File: src/rtl/seq_divider.sv
`default_nettype none
// ============================================================================
//  Module   : seq_divider
//  Brief    : Restoring shift-subtract divider, one quotient bit per clock.
//  Revision : 1.0 - initial release
// ============================================================================
module seq_divider #(
   parameter int WIDTH = 8
) (
   input  logic             CLK,
   input  logic             RST,
   input  logic             BTN,
   input  logic [WIDTH-1:0] DIVIDEND,
   input  logic [WIDTH-1:0] DIVISOR,
   output logic [WIDTH-1:0] QUOT,
   output logic [WIDTH-1:0] REM,
   output logic             DONE,
   output logic             BUSY,
   output logic             DIV0
);

   localparam int CNT_W = $clog2(WIDTH);

   localparam logic [1:0] S_IDLE  = 2'd0;
   localparam logic [1:0] S_SHIFT = 2'd1;
   localparam logic [1:0] S_ZERO  = 2'd2;
   localparam logic [1:0] S_FIN   = 2'd3;

   logic [1:0]       r_state;
   logic             r_btn_prev;
   logic [WIDTH-1:0] r_d;
   logic [WIDTH-1:0] r_q;
   logic [WIDTH-1:0] r_r;
   logic [CNT_W-1:0] r_cnt;

   logic             w_start;
   logic [WIDTH:0]   w_t;
   logic             w_ge;
   logic [WIDTH-1:0] w_r_next;
   logic [WIDTH-1:0] w_q_next;
   logic             w_last;

   assign w_start  = BTN & ~r_btn_prev;
   assign w_t      = {r_r, r_q[WIDTH-1]};
   assign w_ge     = (w_t >= {1'b0, r_d});
   // When the trial subtraction succeeds the difference is below D, so the
   // low WIDTH bits of the wide subtraction are the exact remainder.
   assign w_r_next = w_ge ? (w_t[WIDTH-1:0] - r_d) : w_t[WIDTH-1:0];
   assign w_q_next = {r_q[WIDTH-2:0], w_ge};
   assign w_last   = (r_cnt == CNT_W'(WIDTH - 1));

   always_ff @(posedge CLK) begin
      if (RST) begin
         r_state    <= S_IDLE;
         r_btn_prev <= 1'b0;
         r_d        <= '0;
         r_q        <= '0;
         r_r        <= '0;
         r_cnt      <= '0;
         QUOT       <= '0;
         REM        <= '0;
         DONE       <= 1'b0;
         BUSY       <= 1'b0;
         DIV0       <= 1'b0;
      end else begin
         r_btn_prev <= BTN;
         case (r_state)
            S_IDLE: begin
               DONE <= 1'b0;
               BUSY <= 1'b0;
               if (w_start) begin
                  r_d   <= DIVISOR;
                  r_q   <= DIVIDEND;
                  r_r   <= '0;
                  r_cnt <= '0;
                  if (DIVISOR == '0) begin
                     r_state <= S_ZERO;
                  end else begin
                     r_state <= S_SHIFT;
                     BUSY    <= 1'b1;
                  end
               end
            end
            S_SHIFT: begin
               r_q   <= w_q_next;
               r_r   <= w_r_next;
               r_cnt <= r_cnt + CNT_W'(1);
               if (w_last) begin
                  QUOT    <= w_q_next;
                  REM     <= w_r_next;
                  DONE    <= 1'b1;
                  DIV0    <= 1'b0;
                  BUSY    <= 1'b0;
                  r_state <= S_FIN;
               end
            end
            S_ZERO: begin
               // Q still holds the untouched dividend latched at start
               QUOT    <= '1;
               REM     <= r_q;
               DIV0    <= 1'b1;
               DONE    <= 1'b1;
               r_state <= S_FIN;
            end
            S_FIN: begin
               DONE    <= 1'b0;
               r_state <= S_IDLE;
            end
            default: begin
               DONE    <= 1'b0;
               BUSY    <= 1'b0;
               r_state <= S_IDLE;
            end
         endcase
      end
   end

endmodule
`default_nettype wire

File: config.mk
export PLATFORM = asap7
export DESIGN_NAME = seq_divider
export DESIGN_NICKNAME = d
export VERILOG_FILES = /design/src/rtl/seq_divider.sv
export SDC_FILE = /design/constraint.sdc
export NUM_CORES = 1
export LEC_CHECK = 0
export ABC_CLOCK_PERIOD_IN_PS = 280
export BUFFER_PORTS_ARGS = -buffer_cell BUFx2_ASAP7_75t_R
export CORE_ASPECT_RATIO = 1.75
export CORE_UTILIZATION = 50
export CORNER = TC
export DETAILED_ROUTE_END_ITERATION = 6
export PLACE_DENSITY_LB_ADDON = 0.12
export RECOVER_POWER = 25
export SLEW_MARGIN = 20
export SYNTH_ARGS = -nofsm -noshare
export SYNTH_HDL_FRONTEND = slang
export SYNTH_SLANG_ARGS = --single-unit
File: constraint.sdc
# times in ps, capacitances in fF
create_clock -name CLK -period 280 [get_ports CLK]
set_input_delay 28 -clock CLK [delete_from_list [all_inputs] [get_ports CLK]]
set_output_delay 28 -clock CLK [all_outputs]
set_load 1 [all_outputs]
==> results of run 1 <==
## synthesized netlist by cell type (all sizes together)
cell type  count
OA21           8
AOI211         9
AO32           2
OA33           1
AND4           4
NAND3          2
INV           41
OR2            2
AND2          18
OAI21          5
OR3           10
AOI21         10
NOR2           7
AO22           1
DFFHQN        49
AND3          10
XNOR2         13
OA211         23
BUF           18
NAND2         34
AO221          8
AO21          16
AO211          2
OAI22          5
FA             1
MAJ            4
OR4            3
## cell type report
type	count	area, um^2
Clock inverter	1	0.07290
Fill cell	450	27.79
Timing Repair Buffer	100	8.179
Clock buffer	7	0.6998
Inverter	41	1.837
Tap cell	86	2.508
Multi-Input combinational cell	198	22.37
Sequential cell	49	14.29
## flip-flops by register name, summed over array words and instances (netlist names)
register and cells:
r_d 8, BUSY 1, REM 8, r_q 8
QUOT 8, DIV0 1, DONE 1, r_state 2
r_btn_prev 1, r_cnt 3, r_r 8
## tightest hold or removal path: stages
cell	delay, ps
BUFx2	15
BUFx2	19
AND2x2	20
## cells by family after synthesis
family / synth area share
buffers and inverters: 0.07969
adders and majority gates: 0.01836
AOI/OAI and AO/OA: 0.2795
DFF: 0.3599
and+or+nand+nor: 0.2093
xor gates and xnor gates: 0.05325
## worst max-delay path by stage
| stage | from | endpoint | slack, ps | depth (start not counted) |
|---|---|---|---|---|
| 2_1_floorplan | r_d[2] | r_r[7] | -39 | 8 |
| 3_3_place_gp | r_d[1] | REM[4] | -27 | 10 |
| 3_5_place_dp | r_d[1] | r_r[4] | -31 | 10 |
| 4_1_cts | r_d[1] | REM[6] | -32 | 9 |
| 5_1_grt | r_d[1] | REM[6] | -40 | 9 |
| 6_report | r_d[1] | REM[6] | -31 | 9 |
## through the flow
step                      utilization  setup TNS [ps]  instance area [um^2]  instances  total power, W
after floorplan                     -          -330.1                 39.70        306       0.0004746
after global placement         0.6187          -359.2                 48.10        462       0.0005574
after detailed placement       0.6187          -387.7                 48.10        462       0.0005588
after CTS                      0.6386          -410.9                 49.64        479       0.0006650
after global routing           0.6425          -564.0                 49.95        482       0.0006888
final                          0.6425          -406.8                 49.95        482       0.0006679
## layout by cell type (no fill, tap or decap), drive strengths merged, types with 2 or more instances in the layout
cell,netlist,routed
DFFHQN,49,49
AO211,2,2
AND3,10,10
OAI21,5,5
BUF,18,107
INV,41,42
NAND2,34,34
NAND3,2,2
AO221,8,8
OR2,2,2
OR4,3,3
AO32,2,2
AOI21,10,10
XNOR2,13,13
AOI211,9,9
OA211,23,23
OAI22,5,5
OR3,10,10
AO21,16,16
AND4,4,4
NOR2,7,7
AND2,18,18
MAJ,4,4
OA21,8,8
## per-layer routing
layer	vias to the layer above	track usage	part of all wire	wire length, um
M1	1223	-	-	-
M2	1605	0.1583	0.34	271
M7	-	0	0	0
M5	0	0.02572	0.026	21
M3	125	0.2035	0.57	457
M4	21	0.01947	0.061	49
M6	0	0	0	0
## where the power goes
group / switching [W] / internal (W) / total (W)
Combinational: 0.000137 / 0.000163 / 0.000300
Clock: 0.0000651 / 0.0000440 / 0.000109
Sequential: 0.0000189 / 0.000240 / 0.000259
Total: 0.000221 / 0.000447 / 0.000668
## repair_timing
action / CTS / global route
hold endpoints to repair: 11 / 1
hold buffers: 9 / 1
pin swaps: 6 / 8
gates resized for setup: 2 / 1
setup buffers: 0 / 2
cloned: 0 / 0
setup endpoints to repair: 16 / 18
==> metrics.md, run 1 <==
| Metric | Value |
|---|---|
| Run status | finished, violations left |
| Failing checks | negative setup slack |
| Fin. Hold Viols | 0 |
| Die X-Extent | 8.735 um |
| CTS max path bufs | 2 |
| R2R cell count | 9 |
| Register area share after synthesis | 0.3599 |
| Hold depth | 3 |
| Port-buffer cells | 37 |
| Mapped Avg Cell Area | 0.1297 um^2 |
| Crit-path max cell delay | 68 ps |
| Max Cap Viol | 0 |
| Worst R2R End | REM[6] |
| Core area | 77.74 um^2 |
| Crit path max fanout | 6 |
| Pre-antenna DRT Iters | 3 |
| PD cells | approximately 13000 mW/mm^2 |
| DP Wirelength | between 600 and 700 um |
| H-tree Lvls | 2 |
| CP Launch Type | register |
| Largest net degree at the start of global routing | 22 |
| Post-synth net total | 326 |
| CP Buf/Inv Count | 2 |
| Final WS setup | -31.30 ps |
| DRC viols | 0 |
| Relative slew slack | 0.6328 |
| Worst hold path class | input port to register |
| Reg clk slew, reported paths | 27 ps |
| Hold endpoint | r_btn_prev |
| Fin crit share | 1.112 |
| Post-synth top area share | 0.3599 |
| Share of post-route cells with drive strength above 1 | 0.4621 |
| Post-Syn Area | 39.70 um^2 |
| WP data arrival | 364 ps |
| FP Rows | 43 |
| Ports | 38 |
| Layout area overhead | 25.82% |
| Overflow after GRT | 0 |
| CTS tree | built |
| Routed len/inst | 1.660 um |
| Top cells by area, synth | DFFHQNx1 (36%), NAND2x1 (7.3%), OA211x2 (6.8%) |
| Starting DRT DRC Count | 56 |
| Die Area | 120.4 um^2 |
| N_diodes | 0 |
| Layout Skew | 3.969 ps |
| Worst reg2reg startpoint | r_d[1] |
| Max VDD drop | 4.543 mV |
| Clock sink count | 49 |
| RSZ-0062 raised after global routing | yes |
| Initial Utilization | 0.5107 |
| Setup Viol. Count Final | 17 |
| Crit end category | register |
| Crit-path cells | INVx4, OA211x2, AO211x2, OR4x2, NAND2x2, BUFx3, AND2x4, XNOR2x1, AOI211x1 |
| Clock latency on the worst-skew pair | 58 ps |
| Slew @ Worst Pin | 117.5 ps |
| Antenna Violating Nets Remaining | 0 |
| P_leak | 45.89 nW |
| CTS buffer count | 5 |
| CP required | 333 ps |
| Final Max Tran Viols | 0 |
| Total GRT Usage | 0.08523 |
| First-pass GRT wire length | between 1000 and 1500 um |
| Number of library cell types mapped by synthesis | 35 |
| Nets | between 400 and 500 |
| CTS root buffer | BUFx4 |
| Synth area leader | DFFHQNx1 |
| Critical path type | register to register |
| Flop2flop setup slack | -31 ps |
| Die Ht | 13.79 um |
| Gate Count Post-Synth | 306 |
| Cell family with most CP delay | simple AND/OR/NAND/NOR gates |
| Worst hold slack | 7.344 ps |
| GPL Wtd Cong | 0.5339 |
| Seq cells post-synth | 49 |
| Fmax | 3.212 GHz |
| Critical Path Slowest Stage Cell | DFFHQNx1 |
| Ys Warns | 1 |
| Pre-CTS setup slack | -31.39 ps |
| Vias | just under 3000 |
| Tmin final | 311.3 ps |
| Total Routed Length | 800 um |
| Hold Startpoint | BTN |
| Avg Vias per Cell | 6.170 |
| Vias in the first global route | 2917 |
Power figures use the tool's default switching activity.
==> run 2, diff against run 1 <==
--- a/config.mk
+++ b/config.mk
@@ -7,12 +7,16 @@
 export LEC_CHECK = 0
 export ABC_CLOCK_PERIOD_IN_PS = 280
 export BUFFER_PORTS_ARGS = -buffer_cell BUFx2_ASAP7_75t_R
+export CAP_MARGIN = 20
+export CELL_PAD_IN_SITES_DETAIL_PLACEMENT = 1
+export CELL_PAD_IN_SITES_GLOBAL_PLACEMENT = 2
 export CORE_ASPECT_RATIO = 1.75
-export CORE_UTILIZATION = 50
+export CORE_UTILIZATION = 35
 export CORNER = TC
 export DETAILED_ROUTE_END_ITERATION = 6
 export PLACE_DENSITY_LB_ADDON = 0.12
 export RECOVER_POWER = 25
+export SETUP_SLACK_MARGIN = 2.0
 export SLEW_MARGIN = 20
 export SYNTH_ARGS = -nofsm -noshare
 export SYNTH_HDL_FRONTEND = slang
==> run 2 against run 1 <==
Net effect: the flow still finishes with violations (negative setup slack); wire length increased by 13%; worst setup slack got worse by 6.6 ps; core utilization decreased by 18 points; clock-buffer cell count unchanged; non-clock buffer count decreased by 1; sequential power about the same; first-iteration DRC count decreased by 7.1%; via count decreased by 2.6%; sequential share of layout area decreased by 0.32 points; register-to-register slack got worse by 7 ps; flip-flop and latch count unchanged; combinational power about the same; critical path type unchanged; critical endpoint unchanged.
==> metrics.md, run 2 (synthesized netlist as in run 1, its figures left out) <==
| Metric | Value |
|---|---|
| GPL Wtd Cong | 0.5293 |
| Placed Cells | 477 |
| Core area | between 100 and 150 um^2 |
| Nets | roughly 410 |
| Total Routed Length | 901 um |
| Crit-path cells | INVx1, AND2x2, FAx1, MAJx2, AO221x1, NAND2x1, XNOR2x2, AND2x4, XNOR2x1, AOI211x1 |
| Avg Vias per Cell | between 5 and 6 |
| Ports | 38 |
| Commonest non-fill, non-tap cell in the layout | BUFx3 |
| Antenna Violating Nets Remaining | 0 |
| Die Ht | approximately 16 um |
| Initial Utilization | 0.3608 |
| Critical path type | register to register |
| Commonest non-fill, non-tap cells in the layout | BUFx3 (51), DFFHQNx1 (49), BUFx2 (47), INVx1 (40), NAND2x1 (33) |
| R2R cell count | 10 |
| Run status | finished, violations left |
| Total GRT Usage | 0.07055 |
| Worst reg2reg startpoint | r_d[0] |
| CTS root buffer | BUFx4 |
| PD cells | 13950 mW/mm^2 |
| CTS max path bufs | 2 |
| Flop2flop setup slack | -38 ps |
| H-tree Lvls | 2 |
| First-pass GRT wire length | 1421 um |
| Max Cap Viol | 0 |
| RSZ-0062 raised after global routing | yes |
| Critical Path Slowest Stage Cell | DFFHQNx1 |
| Pwr Total | 0.0007050 W |
| CTS buffer count | 5 |
| Worst hold path class | input port to register |
| DRC viols | 0 |
| Max VDD drop | about 4.2 mV |
| Crit-path max cell delay | 58 ps |
| Fin. Hold Viols | 0 |
| Failing checks | negative setup slack |
| Crit path max fanout | 2 |
| Tmin final | 317.9 ps |
| CTS tree | built |
| Port-buffer cells | 37 |
| Final Max Tran Viols | 0 |
| Hold Startpoint | BTN |
| Vias | around 2900 |
| Fin util | 0.4591 |
| Largest net degree at the start of global routing | 24 |
| Reg clk slew, reported paths | 30 ps |
| Fmax | around 3.1 GHz |
| Final WS setup | -37.91 ps |
| Starting DRT DRC Count | 52 |
| Clock latency on the worst-skew pair | 60 ps |
| Setup Viol. Count Final | 17 |
| Die X-Extent | 10.05 um |
| Relative slew slack | 0.5837 |
| WP data arrival | 363 ps |
| Die Area | 161.7 um^2 |
| Slew @ Worst Pin | ~130 ps |
| Overflow after GRT | 0 |
| Clock sink count | 49 |
| Post-route insts no fill | between 400 and 500 |
| Layout Skew | 4.265 ps |
| Crit end category | register |
| DP Wirelength | around 700 um |
| CP required | 325 ps |
| Hold depth | 3 |
| Hold endpoint | r_btn_prev |
| Fill count | 740 |
| Pre-antenna DRT Iters | 4 |
| Worst R2R End | REM[6] |
| CP Launch Type | register |
| Vias in the first global route | 2908 |
| N_diodes | 0 |
| Layout area overhead | 27.25% |
| FP Rows | 51 |
| Share of post-route cells with drive strength above 1 | 0.4582 |
| P_leak | between 40 and 50 nW |
| Routed len/inst | 1.813 um |
| Fin crit share | 1.135 |
| Crit path from | r_d[0] |
[run 2: cell types whose count changed in the layout (fill, tap and decap cells not counted), sizes merged]
| cell | delta |
|---|---|
| BUF | -1 |
[run 2: stage by stage]
step | setup TNS, ps | worst slack, ps | hold WS [ps] | instance area (um^2)
after detailed placement | -448.7 | -34.45 | 55.46 | 48.42
after global routing | -595.0 | -49.05 | 2.779 | 50.52
final | -442.4 | -37.91 | 4.678 | 50.52
after floorplan | -329.6 | -39.06 | 35.03 | 39.70
after CTS | -482.8 | -37.71 | 3.442 | 50.45
after global placement | -390.3 | -29.99 | 54.94 | 48.42
[run 2: report_power, final]
part | leakage [nW] | switching [W] | internal, W | total (W)
sequential | 10.9 | 0.0000182 | 0.000240 | 0.000258
combinational | 33.6 | 0.000137 | 0.000161 | 0.000298
clock | 1.53 | 0.0000734 | 0.0000760 | 0.000149
[run 2: final cells by class]
cell class	instances	area (um^2)	area share
tap	102	2.974	0.05887
clock inverter	1	0.07290	0.001443
sequential	49	14.29	0.2828
inverter	41	1.837	0.03636
clock buffer	7	1.064	0.02107
multi-input combinational	198	22.25	0.4404
timing repair buffer	99	8.034	0.1590
[run 2: critical path, delay by kind of cell, from the launching register on]
family                     cells  cell delay, ps
and+or+nand+nor                3              59
buffers and inverters          1              16
adders and majority gates      2              60
xor gates and xnor gates       2              60
AOI/OAI and AO/OA              2              49
DFF                            1              58
[run 2: layer usage]
layer	vias up	global-route usage	wire length, um
M3	84	0.1629	503
M2	1571	0.1355	330
M4	21	0.01684	44
M5	0	0.02222	23
M6	0	0	0
M7	-	0	0
M1	1222	-	-
[run 2: what timing repair did]
action	4_1_cts	5_1_grt
hold endpoints to repair	9	0
gates resized for setup	1	0
pin swaps	8	5
setup buffers	2	1
setup endpoints to repair	18	18
hold buffers	9	0
[run 2: worst max path at each step]
stage / endpoint / slack, ps / cells past startpoint
finish: REM[6] / -38 / 10
global route: REM[6] / -49 / 10
CTS: REM[6] / -38 / 9
detailed placement: REM[6] / -34 / 9
global placement: REM[6] / -30 / 9
floorplan: r_r[7] / -39 / 8
==> run 3, diff against run 2 <==
--- a/config.mk
+++ b/config.mk
@@ -6,7 +6,7 @@
 export NUM_CORES = 1
 export LEC_CHECK = 0
 export ABC_CLOCK_PERIOD_IN_PS = 280
-export BUFFER_PORTS_ARGS = -buffer_cell BUFx2_ASAP7_75t_R
+export BUFFER_PORTS_ARGS = -buffer_cell BUFx3_ASAP7_75t_R
 export CAP_MARGIN = 20
 export CELL_PAD_IN_SITES_DETAIL_PLACEMENT = 1
 export CELL_PAD_IN_SITES_GLOBAL_PLACEMENT = 2
==> run 3 against run 2 <==
Net effect: fmax is 1.3% higher; the flow still finishes with violations (negative setup slack); wire length grew 1.2%; worst setup slack gained 4.1 ps; highest routed layer unchanged; final cell count grew 0.20%; global-route usage up 0.073 points; core utilization is 0.78 points higher; final area is 1.7% higher; sequential share of layout area shrank 0.47 points; clock skew about the same; clock-buffer cell count is 1 higher.
==> metrics.md, run 3 (synthesized netlist as in run 1, its figures left out) <==
| Metric | Value |
|---|---|
| CTS root buffer | BUFx4 |
| Int Pwr | 0.0005098 W |
| Clock sink count | between 40 and 50 |
| Post-Route Setup TNS | -441.6 ps |
| Fin crit share | 1.121 |
| WP data arrival | 360 ps |
| Die X-Extent | roughly 10 um |
| Switching power | 0.0002284 W |
| Failing checks | negative setup slack |
| Post-route cell area | about 51 um^2 |
| Commonest non-fill, non-tap cells in the layout | BUFx3 (78), DFFHQNx1 (49), INVx1 (40), NAND2x1 (33), OA211x2 (23) |
| Final Max Tran Viols | 0 |
| Register share of total power | 0.349 |
| Avg Vias per Cell | between 5 and 6 |
| Largest net degree at the start of global routing | 22 |
| Reg clk slew, reported paths | a little under 30 ps |
| Initial Utilization | 0.3608 |
| Logic pwr share | 0.409 |
| Layout Skew | 4.280 ps |
| Vias | slightly below 3000 |
| Final WS setup | -33.82 ps |
| Total Routed Length | roughly 900 um |
| CP required | approximately 330 ps |
| CP Launch Type | register |
| M3 Wirelength | 517 um |
| Clock group share of total power | 0.242 |
| Port-buffer cells | 37 |
| Routed len/inst | about 1.8 um |
| M4 WL | about 36 um |
| Total GRT Usage | 0.07128 |
| M2 WL | 329 um |
| Fill count | 764 |
| Ports | 38 |
| DP Wirelength | 719.7 um |
| Pre-antenna DRT Iters | 2 |
| Flop2flop setup slack | -34 ps |
| RSZ-0062 raised after global routing | yes |
| Vias in the first global route | 2952 |
| Critical path type | register to register |
| Setup Viol. Count Final | 18 |
| Slew @ Worst Pin | 130.1 ps |
| H-tree Lvls | 2 |
| Max Cap Viol | 0 |
| Overflow after GRT | 0 |
| Share of post-route cells with drive strength above 1 | 0.4596 |
| CTS buffer count | 5 |
| Tmin final | 313.8 ps |
| Max VDD drop | 3.767 mV |
| Fmax | approximately 3.2 GHz |
| FP Rows | 51 |
| Worst hold path class | input port to register |
| Run status | finished, violations left |
| Placed inst area | 49.02 um^2 |
| Layout area overhead | 29.42% |
| Commonest non-fill, non-tap cell in the layout | BUFx3 |
| Nets | 415 |
| Register Area | approximately 14 um^2 |
| Starting DRT DRC Count | 42 |
| Relative slew slack | 0.5934 |
| Die Area | 161.7 um^2 |
| Core area | between 100 and 150 um^2 |
| CTS tree | built |
| CTS max path bufs | 2 |
| Clock latency on the worst-skew pair | about 60 ps |
| DRC viols | 0 |
| Sw Ratio | 0.3094 |
| PD cells | 14370 mW/mm^2 |
| Crit end category | register |
| GPL Wtd Cong | between 0.5 and 0.6 |
| N_diodes | 0 |
| Antenna Violating Nets Remaining | 0 |
| Area of the multi-input gates | between 20 and 25 um^2 |
| Die Ht | 16.09 um |
| P_leak | roughly 48 nW |
| First-pass GRT wire length | ~1400 um |
| Crit path max fanout | 2 |
| Fin. Hold Viols | 0 |
run 3: worst max-delay path, cell delays in order, from the launching register on:
cell and delay, ps:
DFFHQNx1 57, INVx1 16, AND2x2 24, FAx1 23, MAJx2 37, AO221x1 32
NAND2x1 16, XNOR2x2 37, AND2x4 19, XNOR2x1 23, AOI211x1 16
run 3: power groups by stage:
stage | Combinational, W | Clock, W | Sequential, W
after floorplan | 0.000209 | 0 | 0.000266
after global placement | 0.000294 | 0 | 0.000267
after detailed placement | 0.000295 | 0 | 0.000267
after CTS | 0.000302 | 0.000181 | 0.000258
after global routing | 0.000316 | 0.000186 | 0.000260
final | 0.000302 | 0.000179 | 0.000258
run 3: metal layers:
| layer | up-vias | GRT usage | part of all wire |
|---|---|---|---|
| M7 | - | 0 | 0 |
| M3 | 83 | 0.1680 | 0.57 |
| M5 | 0 | 0.02348 | 0.031 |
| M6 | 0 | 0 | 0 |
| M1 | 1225 | - | - |
| M4 | 25 | 0.01684 | 0.039 |
| M2 | 1606 | 0.1321 | 0.36 |
run 3: worst paths after layout:
path | from | end | cells after the start
max | r_d[0] | REM[6] | 10
min | BTN | r_btn_prev | 3
max reg2reg | r_d[0] | REM[6] | 10
min reg2reg | r_q[3] | r_q[3] | 1
run 3: repair_timing:
item | CTS | global route
pin swaps | 13 | 6
hold endpoints to repair | 17 | 0
resized for setup | 1 | 0
setup buffers | 0 | 3
setup endpoints to repair | 18 | 18
hold buffers | 10 | 0
run 3: final cells by class:
class	count	share of cell area
Timing Repair Buffer	100	0.1669
Multi-Input combinational cell	198	0.4330
Sequential cell	49	0.2781
Clock buffer	8	0.02838
Inverter	41	0.03575
Tap cell	102	0.05789
run 3: stage by stage:
stage,power (W),cells,hold WS (ps),util,setup slack (ps)
after CTS,0.0007416,495,0.9459,0.4658,-36.23
after global routing,0.0007619,498,0.2442,0.4669,-43.81
final,0.0007383,498,1.849,0.4669,-33.82
after global placement,0.0005609,477,52.74,0.4454,-30.01
after detailed placement,0.0005626,477,52.88,0.4454,-34.42
after floorplan,0.0004746,306,35.03,-,-39.06
